--- src/rtl/fwd_hazard_tracker.sv ---
// Forwarding-select and load-use stall generator that tracks in-flight destinations itself.
// The FWD_HAZARD_STATS_EN macro adds saturating stall and forward event counters.
module fwd_hazard_tracker #(
    parameter int REG_AW    = 5,
    parameter int NUM_SRC   = 2,
    parameter int FWD_DEPTH = 2,
    parameter int LOAD_LAT  = 1,
    localparam int SW       = $clog2(FWD_DEPTH + 1)
) (
    input  logic                      clk,
    input  logic                      rst,
    input  logic                      hold,
    input  logic                      flush,
    input  logic                      id_valid,
    input  logic [NUM_SRC*REG_AW-1:0] id_rs,
    input  logic [REG_AW-1:0]         id_rd,
    input  logic                      id_reg_write,
    input  logic                      id_mem_read,
    output logic                      stall,
    output logic                      ex_valid,
`ifdef FWD_HAZARD_STATS_EN
    output logic [NUM_SRC*SW-1:0]     ex_fwd_sel,
    output logic [31:0]               stat_stall_cnt,
    output logic [31:0]               stat_fwd_cnt
`else
    output logic [NUM_SRC*SW-1:0]     ex_fwd_sel
`endif
);

    typedef struct packed {
        logic              valid;
        logic [REG_AW-1:0] rd;
        logic              is_load;
    } entry_t;

    // sb[0] is the instruction now in EX; sb[j] is j stages further down.
    entry_t                  sb [FWD_DEPTH];
    logic [NUM_SRC*SW-1:0]   sel_next;
    logic [NUM_SRC-1:0]      load_hit;
    logic                    adv;

    always_comb begin
        // NOTE: every output of this block is given a default first so no path
        // leaves it unassigned, which would otherwise infer a latch.
        sel_next = '0;
        load_hit = '0;
        for (int i = 0; i < NUM_SRC; i++) begin
            // Oldest to youngest, so the youngest matching producer overwrites the rest.
            for (int j = FWD_DEPTH - 1; j >= 0; j--) begin
                if (sb[j].valid && (sb[j].rd == id_rs[i*REG_AW +: REG_AW]) &&
                    (id_rs[i*REG_AW +: REG_AW] != '0)) begin
                    sel_next[i*SW +: SW] = SW'(j + 1);
                    load_hit[i]          = sb[j].is_load && (j < LOAD_LAT);
                end
            end
        end
    end

    assign stall = id_valid && !flush && (|load_hit);
    assign adv   = id_valid && !stall && !flush;

    always_ff @(posedge clk) begin
        // NOTE: sequential state uses non-blocking assignments so every register
        // samples pre-edge values; the shift below relies on that ordering.
        if (rst) begin
            // NOTE: the scoreboard is reset, not just left to age out, because a
            // stale valid bit would create false forwards and stalls after reset.
            for (int j = 0; j < FWD_DEPTH; j++) begin
                sb[j] <= '0;
            end
            ex_valid   <= 1'b0;
            ex_fwd_sel <= '0;
        end else if (!hold) begin
            sb[0].valid   <= adv && id_reg_write && (id_rd != '0);
            sb[0].rd      <= id_rd;
            sb[0].is_load <= id_mem_read;
            for (int j = 1; j < FWD_DEPTH; j++) begin
                sb[j] <= sb[j-1];
            end
            ex_valid   <= adv;
            ex_fwd_sel <= adv ? sel_next : '0;
        end
    end

`ifdef FWD_HAZARD_STATS_EN
    always_ff @(posedge clk) begin
        if (rst) begin
            stat_stall_cnt <= '0;
            stat_fwd_cnt   <= '0;
        end else if (!hold) begin
            if (stall && (stat_stall_cnt != '1)) begin
                stat_stall_cnt <= stat_stall_cnt + 32'd1;
            end
            if (adv && (|sel_next) && (stat_fwd_cnt != '1)) begin
                stat_fwd_cnt <= stat_fwd_cnt + 32'd1;
            end
        end
    end
`endif

endmodule

--- config.mk ---
export PLATFORM = asap7
export DESIGN_NAME = fwd_hazard_tracker
export DESIGN_NICKNAME = d
export VERILOG_FILES = /design/src/rtl/fwd_hazard_tracker.sv
export SDC_FILE = /design/constraint.sdc
export NUM_CORES = 1
export LEC_CHECK = 0
export ABC_AREA = 0
export BUFFER_PORTS_ARGS = -buffer_cell BUFx2_ASAP7_75t_R
export CORE_MARGIN = 1.5
export CORE_UTILIZATION = 57
export CORNER = TC
export DETAILED_ROUTE_END_ITERATION = 16
export PLACE_DENSITY = 0.82
export SLEW_MARGIN = 20
export SYNTH_ARGS = -nofsm -noshare
export SYNTH_HDL_FRONTEND = slang
export SYNTH_SLANG_ARGS = --single-unit
--- constraint.sdc ---
# times in ps, capacitances in fF
create_clock -name clk -period 385 [get_ports clk]
set_input_delay 38.5 -clock clk [delete_from_list [all_inputs] [get_ports clk]]
set_output_delay 38.5 -clock clk [all_outputs]
set_load 2 [all_outputs]
### Word-level counts from Yosys, hierarchy flattened

Memories as Yosys holds them, arrays and structs flattened.
Index checks and enable logic that the tools add are counted.

* equal/unequal tests: 4
* muxes and demuxes: 16
* bitwise logic cells: 4
* reductions and logical operators: 20

Operator list (count)
* 5-bit equality test: 4
* 5-bit nonzero test: 3
* 1-bit logical AND: 14
* 1-bit 2-to-1 mux: 9
* 2-bit 2-to-1 mux: 4
* 7-bit 2-to-1 mux: 1
* 5-bit 2-to-1 mux: 1
* 4-bit 2-to-1 mux: 1
* 1-bit bitwise OR: 4
* 1-bit zero test: 2
* 2-bit OR reduction: 1

* bits in registers: 5
* RAM bits: 14
* bits of input ports: 22
* logic and storage cells: 47
* memories kept: 1

Memory list
* sb: words 2, width 7, rd ports 2, clocked after Yosys merged registers in 0, wr ports 2, RTL line 37 `entry_t sb [FWD_DEPTH];`

### Longest topological paths before layout

Gate-level depths: netlist of the first run.
An unclocked memory read counts as a cell.

* depth in word-level cells: 13
* mapped depth: 5

### Worst setup path before layout of the first run

Ideal clock, no wire load.

* path kind: register -> output
* start: memory sb[0][5] (netlist bit)
* end: output port stall
* data arrival time: 218.0 ps
* setup slack: 128.5 ps
* stages on the path, launching flop included: 6
* cell sequence: DFFHQNx1 XNOR2x1 OR5x1 OR3x1 AO21x2 NOR2x1

RTL lines
* start: declaration: RTL line 37
* end: declaration: RTL line 19 `output logic stall,`

==> results of run 1 <==
layout by cell type (no fill, tap or decap):
cell type | synthesis | layout
BUFx2 | 3 | 30
DFFHQNx1 | 18 | 18
INVx1 | 16 | 16
XOR2x2 | 14 | 14
OA211x2 | 13 | 13
NAND2x1 | 12 | 12
AND3x1 | 5 | 5
OR2x2 | 5 | 5
OR5x1 | 4 | 4
AND4x1 | 4 | 4
AO21x1 | 3 | 3
XNOR2x1 | 3 | 3
NOR2x1 | 2 | 2
AO32x2 | 2 | 2
OAI22x1 | 2 | 2
XNOR2x2 | 1 | 1
OR3x1 | 1 | 1
AND5x1 | 1 | 1
AO21x2 | 1 | 1
AND4x2 | 1 | 1
BUFx4f | 0 | 1
how the worst min path moves through the flow:
stage / startpoint / end / slack (ps)
floorplan: ex_fwd_sel[0]$_SDFFE_PP0N_ / ex_fwd_sel[0]$_SDFFE_PP0N_ / 51
global placement: ex_fwd_sel[2]$_SDFFE_PP0N_ / ex_fwd_sel[2]$_SDFFE_PP0N_ / 53
detailed placement: ex_fwd_sel[2]$_SDFFE_PP0N_ / ex_fwd_sel[2]$_SDFFE_PP0N_ / 53
CTS: id_mem_read / sb[0][0]$_SDFFCE_PN0P_ / 19
global route: id_mem_read / sb[0][0]$_SDFFCE_PN0P_ / 16
finish: id_mem_read / sb[0][0]$_SDFFCE_PN0P_ / 18
registers in the layout, summed over array words and instances, names as in the netlist:
name	count
ex_fwd_sel	4
ex_valid	1
sb	13
metrics by stage:
stage	setup WS [ps]	total power, mW
after CTS	49.32	0.1171
after floorplan	128.5	0.08155
after global routing	41.23	0.1204
after global placement	107.6	0.08812
final	50.17	0.1175
after detailed placement	105.8	0.08870
area by class of cell:
| cell class | instances | area (um^2) | share of cell area |
|---|---|---|---|
| flip-flops and latches | 18 | 5.249 | 0.2922 |
| repair buffers | 27 | 1.968 | 0.1096 |
| clock buffers | 4 | 0.3353 | 0.01867 |
| inverters | 16 | 0.6998 | 0.03896 |
| well taps | 36 | 1.050 | 0.05844 |
| multi-input cells | 74 | 8.661 | 0.4821 |
worst max-delay path: cells and delay by family, from the launching register on:
| kind | cells | cell delay [ps] |
|---|---|---|
| compound gates | 1 | 35 |
| xor+xnor | 1 | 27 |
| simple gates | 3 | 95 |
| flops | 1 | 70 |
| buf+inv | 1 | 22 |
power groups by stage:
stage	logic (mW)	registers, mW	clock network [mW]
5_1_grt	0.0268	0.0610	0.0326
6_report	0.0257	0.0608	0.0309
2_1_floorplan	0.0188	0.0627	0
3_3_place_gp	0.0251	0.0631	0
4_1_cts	0.0256	0.0608	0.0307
3_5_place_dp	0.0255	0.0632	0
per-layer routing:
layer	vias up	part of all wire	wire length, um
M1	436	-	-
M2	595	0.36	105
M3	82	0.48	139
M4	17	0.099	29
M5	0	0.062	18
M6	0	0	0
M7	-	0	0
cells by family (layout without fill, tap and decap cells):
family,Yosys count,in the layout,synth area share
flops,18,18,0.3540
compound gates,21,21,0.1642
simple gates,35,35,0.2222
xor+xnor,18,18,0.1976
buf+inv,19,47,0.06195
==> metrics, run 1 <==
Synth area leader=DFFHQNx1; Initial DRT Pass Iterations=2; Clock Tree Root=BUFx2; vias in the first global route=1108; first-pass GRT wire length=492 um; post-layout util=0.7281; CP Data Required Time=347 ps; top cells by area, synth=DFFHQNx1 (35%), XOR2x2 (15%), OA211x2 (10%); RSZ-0062 raised after global routing=no; area delta synth->final=21.14%; max-capacitance violation count=0; post-route insts no fill=175; via count=1130; Clock Latency Late Sink=47 ps; Tmin final=334.8 ps; Top FF cell, synth=DFFHQNx1; drc violations=0; critical path endpoint=stall; Routed Antenna Nets=0; CORE AREA=24.67 um^2; GR peak layer=M2; Setup TNS=0 ps; worst-path fanout max=5; Switching Power=0.03144 mW; Fin Hold WS=18.48 ps; Cell Int Power=0.08602 mW; Buffers on Ports=27; syn_nets=133; # hold bufs at CTS=0; final non-filler cell area=17.96 um^2; diode count=0; Peak Freq=2987 MHz; All-Layer GR Usage=0.05711; Final period util=0.8697; max incr delay on CP=70 ps; worst-margin pin slew=101.4 ps; top-area cell type share of the netlist area=0.3540; GR Util M2=0.1131; Clock Sinks=18; post-synthesis async set-or-reset flop share=0; cell count after synthesis=111; most common library cells after synthesis=DFFHQNx1 (18), INVx1 (16), XOR2x2 (14); count leader, synth=DFFHQNx1; Mapped Avg Cell Area=0.1336 um^2; R2R Setup Slk=131 ps; min-delay worst type=in -> reg; Final Max Slew Viols=0; routed len/inst=1.669 um; Nets=162; CP Cell Sequence=XNOR2x1, OR5x1, OR3x1, AO21x2, NOR2x1, BUFx2; net switching share of the total power=0.2677; status=completed; Post-Route WL=292 um; H-tree depth=1; starting density of the core=0.6011; Leak Pwr=14.19 nW; cell depth of the worst flop-to-flop path=5; num ports=28; reg-to-reg endpoint=ex_valid$_SDFFE_PP0N_; GRT overflow=0; die width=8.100 um; Setup Skew=4.182 ps; CTS Buf Count=3; Critical Path Start Type=register; M3 layer usage reported by global route=0.1128; routability cong.=0.5129; Synth Cell Area=14.83 um^2; power share of the clock group=0.263; CP arrival=296 ps; vias per cell=6.457; Seq/Total Area, Yosys=0.3540; clk buf depth=2; Worst IR Drop VDD=2638 uV; cell row count=18; Synth cell types=20; pwr/cell area=6540 mW/mm^2; Cells after DPL=171; largest net degree at the start of global routing=24; Post-CTS Setup Inserts=0; share of power burned in combinational logic=0.219; Hold Vio Cnt, Final=0; full die area=65.61 um^2; worst setup path start=sb[0][3]$_SDFFCE_PN0P_; clk slew on worst S/H paths=34 ps; Synth Warn #=1; placement-stage cell area=17.63 um^2; Slowest cell on crit path=DFFHQNx1; Cells on Worst Hold Path=2; CTS tree=done; reg2reg start=sb[0][5]$_SDFFCE_PN0P_; CTS resizes=0; GR Layer Usage M4=0.02460; slew margin rel.=0.6832; DR iter-0 viols=29; setup violators final=0; height of the die=8.100 um; FF+latch count, synth=18; DP HPWL=241.6 um; critical path type=reg -> out; share of power burned in registers=0.518; share of layout cells above drive strength 1=0.4892; fillers=142; Crit. End Element=primary output
No activity file was read; power rests on OpenSTA's default activity.
==> run 2: changes to the inputs <==
GPL_TIMING_DRIVEN = 0   (was default)
==> metrics, run 2 (synthesis gave the netlist of run 1 again) <==
starting density of the core=0.6011; diode count=0; critical path type=reg -> out; Setup Skew=3.485 ps; vias per cell=6.175; All-Layer GR Usage=0.05625; Setup TNS=0 ps; DP HPWL=253.2 um; Worst IR Drop VDD=2707 uV; post-layout util=0.7323; vias in the first global route=1062; DR iter-0 viols=19; pwr/cell area=6153 mW/mm^2; Clock Tree Root=BUFx2; die width=8.100 um; Hold Vio Cnt, Final=0; area delta synth->final=21.83%; slew margin rel.=0.8137; Post-Route WL=299 um; worst-path fanout max=5; Critical Path Start Type=register; biggest registers after layout=sb (13), ex_fwd_sel (4), ex_valid (1); CTS Buf Count=3; largest reg by FF count=sb; # hold bufs at CTS=0; largest net degree at the start of global routing=11; cell row count=18; share of layout cells above drive strength 1=0.4965; min-delay worst type=in -> reg; Peak Freq=2937 MHz; Crit. End Element=primary output; CP arrival=302 ps; full die area=65.61 um^2; max reg flops=13; clk slew on worst S/H paths=30 ps; worst-margin pin slew=59.62 ps; Routed Antenna Nets=0; routability cong.=0.5243; routed len/inst=1.689 um; via count=1093; CTS tree=done; max-capacitance violation count=0; GRT overflow=0; drc violations=0; Leak Pwr=14.26 nW; Initial DRT Pass Iterations=2; clk buf depth=2; CTS resizes=0; most frequent cells in the layout=BUFx2 (33), DFFHQNx1 (18), INVx1 (16); num ports=28; Tmin final=340.5 ps; Post-CTS Setup Inserts=0; Clock Sinks=18; RSZ-0062 raised after global routing=no; commonest non-fill, non-tap cell in the layout=BUFx2; Buffers on Ports=27; H-tree depth=1; first-pass GRT wire length=487 um; CP Data Required Time=347 ps; height of the die=8.100 um; Clock Latency Late Sink=44 ps; Final Max Slew Viols=0; setup violators final=0; Nets=165; CORE AREA=24.67 um^2; Final period util=0.8843; status=completed
==> run 2: changes by cell type in the layout (fill, tap and decap cells not counted) <==
cell / previous run / this run
BUFx2: 30 / 33
BUFx4f: 1 / 0
==> run 2: final cells by class <==
class / instances / area, um^2
repair buffers: 27 / 1.968
fillers: 134 / 6.605
flip-flops and latches: 18 / 5.249
inverters: 16 / 0.6998
plain buffers: 3 / 0.2187
clock buffers: 3 / 0.2187
well taps: 36 / 1.050
multi-input cells: 74 / 8.661
==> run 2: routing by layer <==
| metal | GRT usage | vias up | routed length [um] |
|---|---|---|---|
| M7 | 0 | - | 0 |
| M6 | 0 | 0 | 0 |
| M5 | 0.02000 | 0 | 15 |
| M4 | 0.02645 | 15 | 33 |
| M3 | 0.1123 | 72 | 143 |
| M2 | 0.1157 | 566 | 107 |
| M1 | - | 440 | - |
==> run 2: final timing paths <==
kind / from / depth (start not counted) / end / slack (ps)
min: id_mem_read / 2 / sb[0][0]$_SDFFCE_PN0P_ / 22
min reg2reg: ex_fwd_sel[0]$_SDFFE_PP0N_ / 1 / ex_fwd_sel[0]$_SDFFE_PP0N_ / 52
max reg2reg: sb[0][4]$_SDFFCE_PN0P_ / 5 / sb[0][6]$_SDFFCE_PN0P_ / 123
max: sb[0][5]$_SDFFCE_PN0P_ / 6 / stall / 45
==> run 2: where the power goes <==
group	switching [mW]	internal (mW)	total (mW)	leakage [nW]
logic	0.0102	0.0159	0.0261	10.0
clock network	0.0160	0.00815	0.0241	0.205
registers	0.00319	0.0577	0.0609	4.04
==> run 2: through the flow <==
step                hold WS (ps)  instance area [um^2]  power [mW]  setup WS [ps]  std cells
floorplan                  50.85                 14.83     0.08155          128.5        111
global placement           52.24                 17.85     0.08860          104.1        174
detailed placement         53.22                 17.85     0.08917          99.49        174
CTS                        21.46                 18.06      0.1114          44.80        177
global route               19.65                 18.06      0.1136          35.07        177
finish                     21.53                 18.06      0.1112          44.55        177
==> run 2: critical path, stage by stage, from the launching register on <==
cell and delay (ps):
DFFHQNx1 72, XNOR2x1 29, OR5x1 45, OR3x1 40
AO21x2 37, NOR2x1 12, BUFx2 22
